--- config.mk ---
export PLATFORM = asap7
export DESIGN_NAME = result_store_unit
export DESIGN_NICKNAME = d
export VERILOG_FILES = /design/src/rtl/result_store_unit.sv
export SDC_FILE = /design/constraint.sdc
export NUM_CORES = 1
export LEC_CHECK = 0
export ABC_AREA = 1
export BUFFER_PORTS_ARGS = -buffer_cell BUFx2_ASAP7_75t_R
export CORE_ASPECT_RATIO = 0.7
export CORE_MARGIN = 1.5
export CORE_UTILIZATION = 45
export CORNER = TC
export CTS_CLUSTER_DIAMETER = 15
export DETAILED_ROUTE_END_ITERATION = 12
export GPL_TIMING_DRIVEN = 1
export PLACE_DENSITY_LB_ADDON = 0.08
export SYNTH_ARGS = -nofsm -noshare
export SYNTH_HDL_FRONTEND = slang
export SYNTH_SLANG_ARGS = --single-unit
export TNS_END_PERCENT = 5
--- constraint.sdc ---
# times in ps, capacitances in fF
create_clock -name Clk -period 700 [get_ports Clk]
set_clock_uncertainty 15 [all_clocks]
set_input_delay 105 -clock Clk [delete_from_list [all_inputs] [get_ports Clk]]
set_output_delay 105 -clock Clk [all_outputs]
set_load 0.5 [all_outputs]
--- src/rtl/result_store_unit.sv ---
// Result store unit: turns controller J/K/L/M stores into row-major {addr,data} writes
// through a show-ahead FIFO. Optional macro RESULT_STORE_PARITY_EN adds mem_parity.
module result_store_unit #(
  parameter int WIDTH  = 32,
  parameter int ROWS   = 4,
  parameter int COLS   = 4,
  parameter int ADDR_W = 4,
  parameter int DEPTH  = 4
) (
  input  logic              Clk,
  input  logic              reset,
  input  logic              data_we,
  input  logic [1:0]        jklm_select,
  input  logic              next_row,
  input  logic              column,
  input  logic [WIDTH-1:0]  dataJ,
  input  logic [WIDTH-1:0]  dataK,
  input  logic [WIDTH-1:0]  dataL,
  input  logic [WIDTH-1:0]  dataM,
  output logic              mem_valid,
  input  logic              mem_ready,
  output logic [ADDR_W-1:0] mem_addr,
  output logic [WIDTH-1:0]  mem_data,
  output logic              done,
  output logic              overflow
`ifdef RESULT_STORE_PARITY_EN
  ,
  output logic              mem_parity
`endif
);

  localparam int PW    = $clog2(ROWS + COLS + 1);
  localparam int PTR_W = $clog2(DEPTH);

  logic [PW-1:0]     blk_row_q, blk_row_d;
  logic [PW-1:0]     blk_col_q, blk_col_d;
  logic [PTR_W-1:0]  rd_ptr_q, rd_ptr_d;
  logic [PTR_W-1:0]  wr_ptr_q, wr_ptr_d;
  logic [PTR_W:0]    count_q, count_d;
  logic [ADDR_W-1:0] addr_mem_q [DEPTH];
  logic [ADDR_W-1:0] addr_mem_d [DEPTH];
  logic [WIDTH-1:0]  data_mem_q [DEPTH];
  logic [WIDTH-1:0]  data_mem_d [DEPTH];
`ifdef RESULT_STORE_PARITY_EN
  logic              par_mem_q  [DEPTH];
  logic              par_mem_d  [DEPTH];
`endif
  logic              done_q, done_d;
  logic              overflow_q, overflow_d;

  logic              pop, push, full;
  logic [WIDTH-1:0]  sel_data;
  logic [31:0]       addr_full;
  logic [31:0]       col_next;

  always_comb begin
    pop  = (count_q != '0) && mem_ready;
    full = (count_q == (PTR_W+1)'(DEPTH));
    // A full FIFO still accepts when the head leaves on the same edge.
    push = data_we && !done_q && (!full || pop);

    unique case (jklm_select)
      2'b00:   sel_data = dataJ;
      2'b01:   sel_data = dataK;
      2'b10:   sel_data = dataL;
      default: sel_data = dataM;
    endcase

    addr_full = (32'(blk_row_q) + 32'(jklm_select[1])) * 32'(COLS)
              + 32'(blk_col_q) + 32'(jklm_select[0]);

    addr_mem_d = addr_mem_q;
    data_mem_d = data_mem_q;
`ifdef RESULT_STORE_PARITY_EN
    par_mem_d  = par_mem_q;
`endif
    wr_ptr_d   = wr_ptr_q;
    rd_ptr_d   = rd_ptr_q;
    count_d    = count_q;

    if (push) begin
      addr_mem_d[wr_ptr_q] = addr_full[ADDR_W-1:0];
      data_mem_d[wr_ptr_q] = sel_data;
`ifdef RESULT_STORE_PARITY_EN
      par_mem_d[wr_ptr_q]  = ^sel_data;
`endif
      wr_ptr_d = wr_ptr_q + 1'b1;
    end
    if (pop) rd_ptr_d = rd_ptr_q + 1'b1;
    if (push && !pop)      count_d = count_q + 1'b1;
    else if (!push && pop) count_d = count_q - 1'b1;

    blk_row_d = blk_row_q;
    blk_col_d = blk_col_q;
    col_next  = 32'(blk_col_q) + 32'd2;
    // Pointers freeze once done; no further store can be accepted anyway.
    if (!done_q) begin
      if (next_row) begin
        blk_row_d = PW'(32'(blk_row_q) + 32'd2);
        blk_col_d = '0;
      end else if (push && column) begin
        if (col_next >= 32'(COLS)) begin
          blk_col_d = '0;
          blk_row_d = PW'(32'(blk_row_q) + 32'd2);
        end else begin
          blk_col_d = PW'(col_next);
        end
      end
    end

    done_d     = done_q || (32'(blk_row_d) >= 32'(ROWS));
    overflow_d = overflow_q || (data_we && !push);
  end

  always_ff @(posedge Clk or posedge reset) begin
    if (reset) begin
      blk_row_q  <= '0;
      blk_col_q  <= '0;
      rd_ptr_q   <= '0;
      wr_ptr_q   <= '0;
      count_q    <= '0;
      addr_mem_q <= '{default: '0};
      data_mem_q <= '{default: '0};
`ifdef RESULT_STORE_PARITY_EN
      par_mem_q  <= '{default: 1'b0};
`endif
      done_q     <= 1'b0;
      overflow_q <= 1'b0;
    end else begin
      blk_row_q  <= blk_row_d;
      blk_col_q  <= blk_col_d;
      rd_ptr_q   <= rd_ptr_d;
      wr_ptr_q   <= wr_ptr_d;
      count_q    <= count_d;
      addr_mem_q <= addr_mem_d;
      data_mem_q <= data_mem_d;
`ifdef RESULT_STORE_PARITY_EN
      par_mem_q  <= par_mem_d;
`endif
      done_q     <= done_d;
      overflow_q <= overflow_d;
    end
  end

  assign mem_valid = (count_q != '0);
  assign mem_addr  = addr_mem_q[rd_ptr_q];
  assign mem_data  = data_mem_q[rd_ptr_q];
`ifdef RESULT_STORE_PARITY_EN
  assign mem_parity = par_mem_q[rd_ptr_q];
`endif
  assign done      = done_q;
  assign overflow  = overflow_q;

endmodule

## Yosys cells after proc, flatten, opt, wreduce, memory -nomap -nowiden

Cells that the tools add are included.

- Add/subtract/negate cells: 9
- Order comparisons: 5
- Equality and inequality tests: 3
- Multiplexer cells: 22
- Bitwise gates (word level): 3
- Reduce and logical (&&, ||, !) cells: 20

Operators by type and width:

| kind | count |
|---|---|
| $bwmux W128 | 1 |
| $mux W32 | 3 |
| $pmux W32 S3 | 1 |
| $bmux W32 S2 | 1 |
| $demux W32 S2 | 1 |
| $mux W4 | 10 |
| $bwmux W16 | 1 |
| $bmux W4 S2 | 1 |
| $demux W4 S2 | 1 |
| $logic_and A1 B1 Y1 | 8 |
| $ge A3 B3 Y1 const B | 2 |
| $mux W3 | 2 |
| $not A2 Y3 | 2 |
| $add A4 B2 Y5 const B | 1 |
| $ge A5 B3 Y1 const B | 1 |
| $add A2 B1 Y2 const B | 2 |
| $add A4 B1 Y4 | 1 |
| $add A4 B2 Y4 const B | 1 |
| $add A4 B4 Y4 | 1 |
| $ge A4 B3 Y1 const B | 1 |
| $logic_not A1 Y1 | 4 |
| $reduce_bool A2 Y1 | 2 |
| $add A3 B1 Y3 const B | 1 |
| $eq A3 B3 Y1 const B | 1 |
| other kinds (10) | 12 |

- Register bits after elaboration: 161
- Input port bits: 136
- Output and inout port bits: 39
- Word-level logic and storage cells: 77

## Logic depth before layout (Yosys ltp)

Gate-level depths: netlist of the first run.

- Depth in word-level cells: 10
- Mapped depth: 9
- Gate-level depth less buffers: 8

## Least setup slack after synthesis of the first run

No wires, ideal clock.

- Path kind: reg2out
- Start point: reg rd_ptr_q[1]
- End point: out mem_data[10]
- Data arrival time: 210.8 ps
- Data required time: 580.0 ps
- Setup slack: 369.2 ps
- Stages on the path, launching flop included: 6
- Buffers on the path: 2
- Cell sequence: DFFASRHQNx1 -> INVx1 -> BUFx2 -> BUFx2 -> NOR2x1 -> OA21x2

- Word-level cells in the longest chain between the ends: 4

RTL lines:

| item | line | text |
|---|---|---|
| start: declaration | 37 | `logic [PTR_W-1:0] rd_ptr_q, rd_ptr_d;` |
| start signal: assignment | 132 | `rd_ptr_q <= rd_ptr_d;` |
| $not A2 Y3 (implied by the code) | 147 | `assign mem_data = data_mem_q[rd_ptr_q];` |
| $bmux W32 S2 | 147 |  |
| $mux W32 (implied by the code) (2 in a row) | 147 |  |
| end: declaration | 23 | `output logic [WIDTH-1:0] mem_data,` |

No other way between the ends. The select of a mux whose other input is x is not followed.

## Worst setup path after layout of the first run

- Start point: reg rd_ptr_q[1]
- End point: out mem_data[16]

The elaborated chain is that of the path after synthesis.

==> flow_summary.json, run 1 <==
{
  "cp.depth": 6,
  "clock_latency_ps": 86,
  "grt_overflow": 0,
  "hold_depth": 2,
  "die_area_sq_um": 405,
  "crit_slowest_cell": "INVx3",
  "fin_crit_ps": 547,
  "grt_pass1_vias": 8772,
  "die_w_um": 23.4,
  "core_area_sq_um": 286,
  "cp.arrival_ps": 427,
  "first_iter_violations": 193,
  "drcViolationCount": 0,
  "switchingPower_uw": 276,
  "wire_per_inst_um": 2.23,
  "path_clk_slew_ps": 16,
  "netlist_instances": 925,
  "p_seq_frac": 0.243,
  "finalCritPeriodShare": 0.781,
  "path_class": "flop to primary output",
  "crit_buf_inv": 3,
  "cts_buffer_depth": 2,
  "nets": 1354,
  "tritoncts": "done",
  "setup_viol": 0,
  "cellPowerDensity_mw_per_mm2": 4980,
  "num_vias": 9354,
  "area_delta_synth_final_pct": 18.0,
  "portBuffers": 174,
  "postCtsSetupBuffers": 0,
  "root_buffer": "BUFx4",
  "wl_um": 2970,
  "clkPwrFrac": 0.308,
  "avgSynthCellArea_sq_um": 0.142,
  "start_util": 0.459,
  "power_frac_comb": 0.449,
  "yosysSeqAreaShare": 0.453,
  "fp-row-count": 52,
  "post_synth_fa_ha_maj_area_fraction": 0,
  "min_path_type": "input pin to flop",
  "ant_nets": 0,
  "die_h_um": 17.3,
  "gp_congestion": 0.542,
  "synth-simple-area-share": 0.142,
  "tightestPinTransition_ps": 254,
  "vias_per_cell": 7.02,
  "ys_ff_latch": 157,
  "synthXorXnorAreaFrac": 0.00977,
  "cpPeakStageDelay_ps": 107,
  "drive_above_1_share": 0.246,
  "total_power_uw": 772,
  "path_delay_family": "buffers and inverters",
  "rsz0062_at_grt": "no",
  "ys_types": 24,
  "ios": 175,
  "max_freq_ghz": 1.83,
  "synth_comb_area_leader": "compound AO/OA/AOI/OAI gates",
  "crit_path_start_kind": "flop",
  "cts_hold_buffers": 0,
  "grt_max_degree": 90,
  "n_antenna_cell": 0,
  "syn-cell-area_sq_um": 131,
  "power.leakage_nw": 108,
  "hold_viol_final": 0,
  "worstSetupEndpointType": "primary output",
  "crit_required_ps": 580,
  "switching_share": 0.358,
  "cts_resized": 0,
  "track_usage": 0.0885,
  "utilization": 0.542,
  "htreeDepth": 4,
  "status": "finished, final reports clean",
  "vdd_drop_max_mv": 3.14,
  "ys_warn_count": 1,
  "synth_compound_area_frac": 0.316,
  "drv_slew": 0,
  "cts-buffers-inserted": 17,
  "worst-path-max-fanout": 84,
  "firstDrtPassIters": 2,
  "crit_top_cell": "AO21x1",
  "max_slew_margin": 0.206,
  "rr_worst_depth": 8,
  "grt_pass1_wl_um": 4620,
  "path_cells": "INVx3 -> BUFx3 -> AO21x1 -> AO21x1 -> OA21x2 -> BUFx2",
  "maxCapViolCount": 0,
  "internal-power_uw": 495,
  "tns_ps": 0,
  "hpwl_um": 1930,
  "fill_cells": 1600,
  "cts.sinks": 157
}
==> power groups by stage <==
stage / registers, mW / logic [mW] / clock network (mW)
global route: 0.187 / 0.368 / 0.249
finish: 0.187 / 0.346 / 0.238
floorplan: 0.193 / 0.260 / 0
CTS: 0.187 / 0.352 / 0.241
detailed placement: 0.192 / 0.351 / 0
global placement: 0.192 / 0.350 / 0
==> state kept, by name, summed over array words and instances (netlist names) <==
register and flops:
rd_ptr_q 2, data_mem_q 128, count_q 3, wr_ptr_q 2, overflow 1, blk_col_q 1, blk_row_q 3, addr_mem_q 16
done 1
==> synth_stat cells <==
library cell | instances | share of area
OAI21x1 | 5 | 0.0044
AOI221x1 | 31 | 0.048
DFFASRHQNx1 | 157 | 0.45
NAND3x1 | 1 | 0.0012
INVx2 | 2 | 0.00089
AND2x2 | 36 | 0.024
TIEHIx1 | 1 | 0.00033
NOR2x1 | 152 | 0.10
AO22x1 | 33 | 0.033
AND3x1 | 2 | 0.0013
AO21x1 | 132 | 0.088
NAND2x2 | 2 | 0.0022
OR3x1 | 1 | 0.00067
OR2x2 | 1 | 0.00067
AOI21x1 | 129 | 0.11
OA21x2 | 36 | 0.028
BUFx2 | 45 | 0.025
XNOR2x2 | 1 | 0.0012
INVx1 | 116 | 0.039
NAND2x1 | 13 | 0.0087
NOR2x2 | 2 | 0.0022
BUFx3 | 18 | 0.012
XOR2x2 | 7 | 0.0085
BUFx4f | 2 | 0.0018
==> path summary, 6_finish.rpt <==
| check | from | end | slack, ps |
|---|---|---|---|
| worst max-delay path | rd_ptr_q[1]$_DFFE_PP0P_ | mem_data[16] | 153 |
| worst min-delay path | data_we | overflow$_DFF_PP0_ | 25 |
| worst max register to register | count_q[0]$_DFFE_PP0P_ | data_mem_q[15]$_DFFE_PP0P_ | 275 |
| worst min register to register | overflow$_DFF_PP0_ | overflow$_DFF_PP0_ | 53 |
| max in group asynchronous | reset | data_mem_q[80]$_DFFE_PP0P_ | 490 |
| min in group asynchronous | reset | blk_row_q[2]$_DFF_PP0_ | 34 |
==> layout make-up <==
cell class	count	area [sq um]	share of cell area
multi-input combinational	584	61.5	0.397
sequential	157	59.5	0.384
timing repair buffer	183	13.8	0.0888
tie	157	6.87	0.0443
inverter	118	5.28	0.0341
clock buffer	25	4.72	0.0305
tap	104	3.03	0.0196
clock inverter	4	0.321	0.00207
==> cell families after synthesis <==
group | after synthesis
xor gates and xnor gates | 8
other | 1
and+or+nand+nor | 210
AOI/OAI and AO/OA | 366
buffers and inverters | 183
DFF | 157
==> worst reg2reg max path, stage by stage, from the launching register on <==
cell	delay [ps]
DFFASRHQNx1	76
NAND2x2	28
INVx2	15
AOI21x1	38
NAND2x2	27
NOR2x2	60
BUFx6f	75
NOR2x1	48
AOI21x1	17
==> placed cells by master, fill, tap and decap left out, drive strengths merged, types with 15 or more instances in the layout <==
cell type	n
AND2	36
AO21	132
AO22	33
AOI21	129
AOI221	31
BUF	208
DFFASRHQN	157
INV	122
NAND2	15
NOR2	154
OA21	36
TIEHI	157
==> through the flow <==
stage,hold WS [ps],setup slack [ps],cell area (sq um),cells
floorplan,51.4,153,138,1081
finish,25.4,153,155,1332
CTS,22.8,156,155,1332
global route,20.6,134,155,1332
detailed placement,54.0,249,150,1303
global placement,53.1,251,150,1303
==> metal layers <==
metal	global-route usage	routed length (um)	vias up
M7	0	0	-
M3	0.165	1350	509
M4	0.0270	253	137
M5	0.0271	131	0
M6	0	0	0
M1	-	-	3493
M2	0.216	1240	5215
Note: power is estimated with default switching activity, not from simulation.
==> run 2: changes to the inputs <==
==> constraint.sdc (replaced) <==
# times in ps, capacitances in fF
create_clock -name Clk -period 560 [get_ports Clk]
set_clock_uncertainty 15 [all_clocks]
set_input_delay 84 -clock Clk [delete_from_list [all_inputs] [get_ports Clk]]
set_output_delay 84 -clock Clk [all_outputs]
set_load 0.5 [all_outputs]
==> flow_summary.json, run 2 (synthesis gave the netlist of run 1 again) <==
{
  "die_h_um": 17.3,
  "crit_path_start_kind": "flop",
  "track_usage": 0.0877,
  "gp_congestion": 0.534,
  "n_antenna_cell": 0,
  "ant_nets": 0,
  "drive_above_1_share": 0.250,
  "grt_max_degree": 91,
  "vias_per_cell": 6.98,
  "drv_slew": 0,
  "max_slew_margin": 0.228,
  "largest_register_ffs": 128,
  "switching_share": 0.369,
  "worst-path-max-fanout": 47,
  "ios": 175,
  "first_iter_violations": 124,
  "wire_per_inst_um": 2.19,
  "setup_viol": 0,
  "crit_required_ps": 461,
  "status": "finished, final reports clean",
  "fin_cells": 1339,
  "min_path_type": "input pin to flop",
  "drcViolationCount": 0,
  "mostFrequentLayoutCell": "BUFx2",
  "rsz0062_at_grt": "no",
  "cts-buffers-inserted": 17,
  "die_w_um": 23.4,
  "grt_pass1_wl_um": 4550,
  "num_vias": 9341,
  "internal-power_uw": 603,
  "wl_um": 2930,
  "tns_ps": 0,
  "cellPowerDensity_mw_per_mm2": 6150,
  "maxCapViolCount": 0,
  "dpl-instance-area_sq_um": 151,
  "final_cell_area_sq_um": 155,
  "power.leakage_nw": 109,
  "nets": 1359,
  "portBuffers": 174,
  "hold_viol_final": 0,
  "path_clk_slew_ps": 16,
  "switchingPower_uw": 353,
  "grt_pass1_vias": 8447,
  "vdd_drop_max_mv": 2.31,
  "fill_cells": 1568,
  "dp_cells": 1307,
  "finalCritPeriodShare": 0.821,
  "tritoncts": "done",
  "clkPwrFrac": 0.299,
  "clock_latency_ps": 86,
  "core_area_sq_um": 286,
  "cts_buffer_depth": 2,
  "max_freq_ghz": 2.18,
  "multi_input_area_sq_um": 61.5,
  "regArea_sq_um": 59.5,
  "p_seq_frac": 0.245,
  "reg_top3": "data_mem_q: 128 flops, addr_mem_q: 16 flops",
  "total_power_uw": 956,
  "hpwl_um": 1920,
  "worstSetupEndpointType": "primary output",
  "fin_crit_ps": 460,
  "area_delta_synth_final_pct": 18.4,
  "power_frac_comb": 0.456,
  "htreeDepth": 4,
  "top_register": "data_mem_q",
  "firstDrtPassIters": 3,
  "tightestPinTransition_ps": 247,
  "path_class": "flop to primary output",
  "grt_overflow": 0,
  "cts.sinks": 157,
  "start_util": 0.459,
  "r2r_setup_slack_ps": 161,
  "root_buffer": "BUFx4",
  "fp-row-count": 52,
  "cp.arrival_ps": 361,
  "die_area_sq_um": 405,
  "layout_common_cells": "BUFx2, DFFASRHQNx1, TIEHIx1"
}
[run 2: path summary, 6_finish.rpt]
kind | start | to | cells after the start
setup / recovery | rd_ptr_q[1]$_DFFE_PP0P_ | mem_data[4] | 6
hold / removal | jklm_select[1] | addr_mem_q[2]$_DFFE_PP0P_ | 2
setup reg to reg | count_q[0]$_DFFE_PP0P_ | data_mem_q[14]$_DFFE_PP0P_ | 8
hold reg to reg | overflow$_DFF_PP0_ | overflow$_DFF_PP0_ | 2
max in group asynchronous | reset | data_mem_q[81]$_DFFE_PP0P_ | 3
min in group asynchronous | reset | done$_DFF_PP0_ | 2
[run 2: power by group through the flow]
stage | Sequential, mW | Clock, mW | Combinational [mW]
finish | 0.234 | 0.286 | 0.436
global route | 0.234 | 0.301 | 0.462
CTS | 0.234 | 0.291 | 0.441
detailed placement | 0.240 | 0 | 0.440
global placement | 0.239 | 0 | 0.440
floorplan | 0.241 | 0 | 0.325
[run 2: stage by stage]
step / utilization / hold WS [ps] / setup WS [ps]
2_1_floorplan: - / 51.4 / 34.5
3_3_place_gp: 0.527 / 52.5 / 174
3_5_place_dp: 0.527 / 52.6 / 171
4_1_cts: 0.544 / 1.87 / 93.4
5_1_grt: 0.544 / 7.90 / 79.6
6_report: 0.544 / 14.6 / 100
[run 2: layer usage]
layer / vias to the layer above / track usage / wire length [um]
M7: - / 0 / 0
M4: 141 / 0.0244 / 251
M3: 554 / 0.163 / 1330
M1: 3505 / - / -
M6: 0 / 0 / 0
M2: 5141 / 0.213 / 1190
M5: 0 / 0.0317 / 150
[run 2: area by class of cell]
type | count | area share
tap | 104 | 0.0195
timing repair buffer | 188 | 0.0928
inverter | 118 | 0.0340
clock buffer | 22 | 0.0265
tie | 157 | 0.0442
sequential | 157 | 0.383
multi-input combinational | 584 | 0.395
clock inverter | 9 | 0.00460
[run 2: what timing repair did]
action	in CTS	in global routing
setup endpoints to repair	0	0
hold endpoints to repair	0	1
gates resized for setup	0	0
setup buffers	0	0
hold buffers	0	1
[run 2: worst max-delay path, stage by stage (launching register included)]
cell and delay, ps:
DFFASRHQNx1 68, INVx3 59, BUFx6f 53, AO21x1 27, AO21x1 17, OA21x2 23, BUFx2 18
==> run 3: changes to the inputs <==
==> constraint.sdc (replaced) <==
# times in ps, capacitances in fF
create_clock -name Clk -period 420 [get_ports Clk]
set_clock_uncertainty 15 [all_clocks]
set_input_delay 63 -clock Clk [delete_from_list [all_inputs] [get_ports Clk]]
set_output_delay 63 -clock Clk [all_outputs]
set_load 0.5 [all_outputs]
==> flow_summary.json, run 3 (synthesis gave the netlist of run 1 again) <==
{
  "status": "finished, final reports clean",
  "max_slew_margin": 0.351,
  "track_usage": 0.0886,
  "die_h_um": 17.3,
  "grt_pass1_vias": 8698,
  "drt-m2-wl_um": 1270,
  "regArea_sq_um": 59.5,
  "rsz0062_at_grt": "no",
  "power.leakage_nw": 113,
  "hpwl_um": 2040,
  "crit_buf_inv": 2,
  "crit_required_ps": 342,
  "die_w_um": 23.4,
  "die_area_sq_um": 405,
  "crit_top_cell": "AO21x1",
  "largest_register_ffs": 128,
  "wl_um": 2990,
  "vias_per_cell": 6.95,
  "grt_overflow": 0,
  "hold_viol_final": 0,
  "root_buffer": "BUFx4",
  "firstDrtPassIters": 3,
  "drv_slew": 0,
  "start_util": 0.459,
  "ant_nets": 0,
  "setup_viol": 0,
  "finalCritPeriodShare": 0.957,
  "tns_ps": 0,
  "dp_slack_ps": 77.6,
  "cpPeakStageDelay_ps": 79,
  "core_area_sq_um": 286,
  "max_freq_ghz": 2.49,
  "drive_above_1_share": 0.267,
  "path_clk_slew_ps": 17,
  "setup_ws_ps": 17.9,
  "layout_common_cells": "BUFx2, DFFASRHQNx1, TIEHIx1",
  "crit_path_start_kind": "flop",
  "gp_congestion": 0.549,
  "reg_top3": "data_mem_q: 128 flops, addr_mem_q: 16 flops",
  "cts-buffers-inserted": 17,
  "m4_length_um": 245,
  "area_delta_synth_final_pct": 20.7,
  "portBuffers": 174,
  "highest_layer": "M5",
  "drcViolationCount": 0,
  "num_vias": 9504,
  "cts_buffer_depth": 2,
  "cp.arrival_ps": 324,
  "tightestPinTransition_ps": 208,
  "top_register": "data_mem_q",
  "fill_cells": 1565,
  "nets": 1387,
  "path_cells": "BUFx4f -> AO21x1 -> AO21x1 -> NAND2x1 -> BUFx2",
  "dpl-instance-area_sq_um": 152,
  "final_cell_area_sq_um": 158,
  "min_path_type": "input pin to flop",
  "n_antenna_cell": 0,
  "htreeDepth": 4,
  "maxCapViolCount": 0,
  "dr_wl_m3_um": 1350,
  "clock_latency_ps": 86,
  "cts.sinks": 157,
  "fp-row-count": 52,
  "grt_max_degree": 73,
  "crit_slowest_cell": "DFFASRHQNx1",
  "mostFrequentLayoutCell": "BUFx2",
  "multi_input_area_sq_um": 61.5,
  "utilization": 0.554,
  "grt_pass1_wl_um": 4640,
  "cellPowerDensity_mw_per_mm2": 8310,
  "vdd_drop_max_mv": 3.82,
  "fin_crit_ps": 402,
  "wire_per_inst_um": 2.18,
  "first_iter_violations": 187,
  "path_class": "flop to primary output",
  "path_delay_family": "flip-flops",
  "ios": 175,
  "worst-path-max-fanout": 40,
  "worstSetupEndpointType": "primary output",
  "tritoncts": "done"
}
run 3: metrics by stage:
stage	cells	power (mW)	hold slack, ps
after floorplan	1081	0.754	51.4
after global placement	1320	0.914	53.6
after detailed placement	1320	0.914	53.0
after CTS	1357	1.32	0.719
after global routing	1368	1.37	0.0264
final	1368	1.32	3.79
run 3: cell type report:
cell class	instances	area share
clock buffers	25	0.0292
clock inverters	7	0.00387
inverters	118	0.0335
multi-input cells	584	0.388
flip-flops and latches	157	0.376
well taps	104	0.0191
tie cells	157	0.0433
repair buffers	215	0.107
repair inverters	1	0.000368
run 3: tightest hold or removal path, delay by kind of cell:
kind | cells | cell delay (ps)
buf+inv | 1 | 15
compound gates | 2 | 39
run 3: path summary, 6_finish.rpt:
| check | start | slack, ps | endpoint | cells after the start |
|---|---|---|---|---|
| worst max-delay path | rd_ptr_q[1]$_DFFE_PP0P_ | 18 | mem_addr[0] | 5 |
| worst min-delay path | dataL[14] | 4 | data_mem_q[78]$_DFFE_PP0P_ | 3 |
| worst max register to register | count_q[0]$_DFFE_PP0P_ | 41 | data_mem_q[32]$_DFFE_PP0P_ | 7 |
| worst min register to register | overflow$_DFF_PP0_ | 53 | overflow$_DFF_PP0_ | 2 |
| max in group asynchronous | reset | 261 | data_mem_q[7]$_DFFE_PP0P_ | 4 |
| min in group asynchronous | reset | 6 | data_mem_q[29]$_DFFE_PP0P_ | 3 |
run 3: power breakdown:
part / total (mW) / internal, mW / leakage, nW / switching (mW)
sequential: 0.313 / 0.303 / 25.7 / 0.0102
combinational: 0.600 / 0.304 / 79.8 / 0.296
clock: 0.403 / 0.230 / 7.45 / 0.173
total: 1.32 / 0.837 / 113 / 0.479
run 3: routing by layer:
layer / vias up / GRT usage
M7: - / 0
M5: 0 / 0.0266
M6: 0 / 0
M2: 5315 / 0.218
M4: 146 / 0.0275
M1: 3562 / -
M3: 481 / 0.163
run 3: timing repair:
action | CTS | global route
setup buffers | 0 | 3
gates resized for setup | 1 | 4
pin swaps | 0 | 0
endpoints found under the hold margin | 56 | 10
cloned | 0 | 1
hold buffers | 5 | 7
setup endpoints to repair | 3 | 19
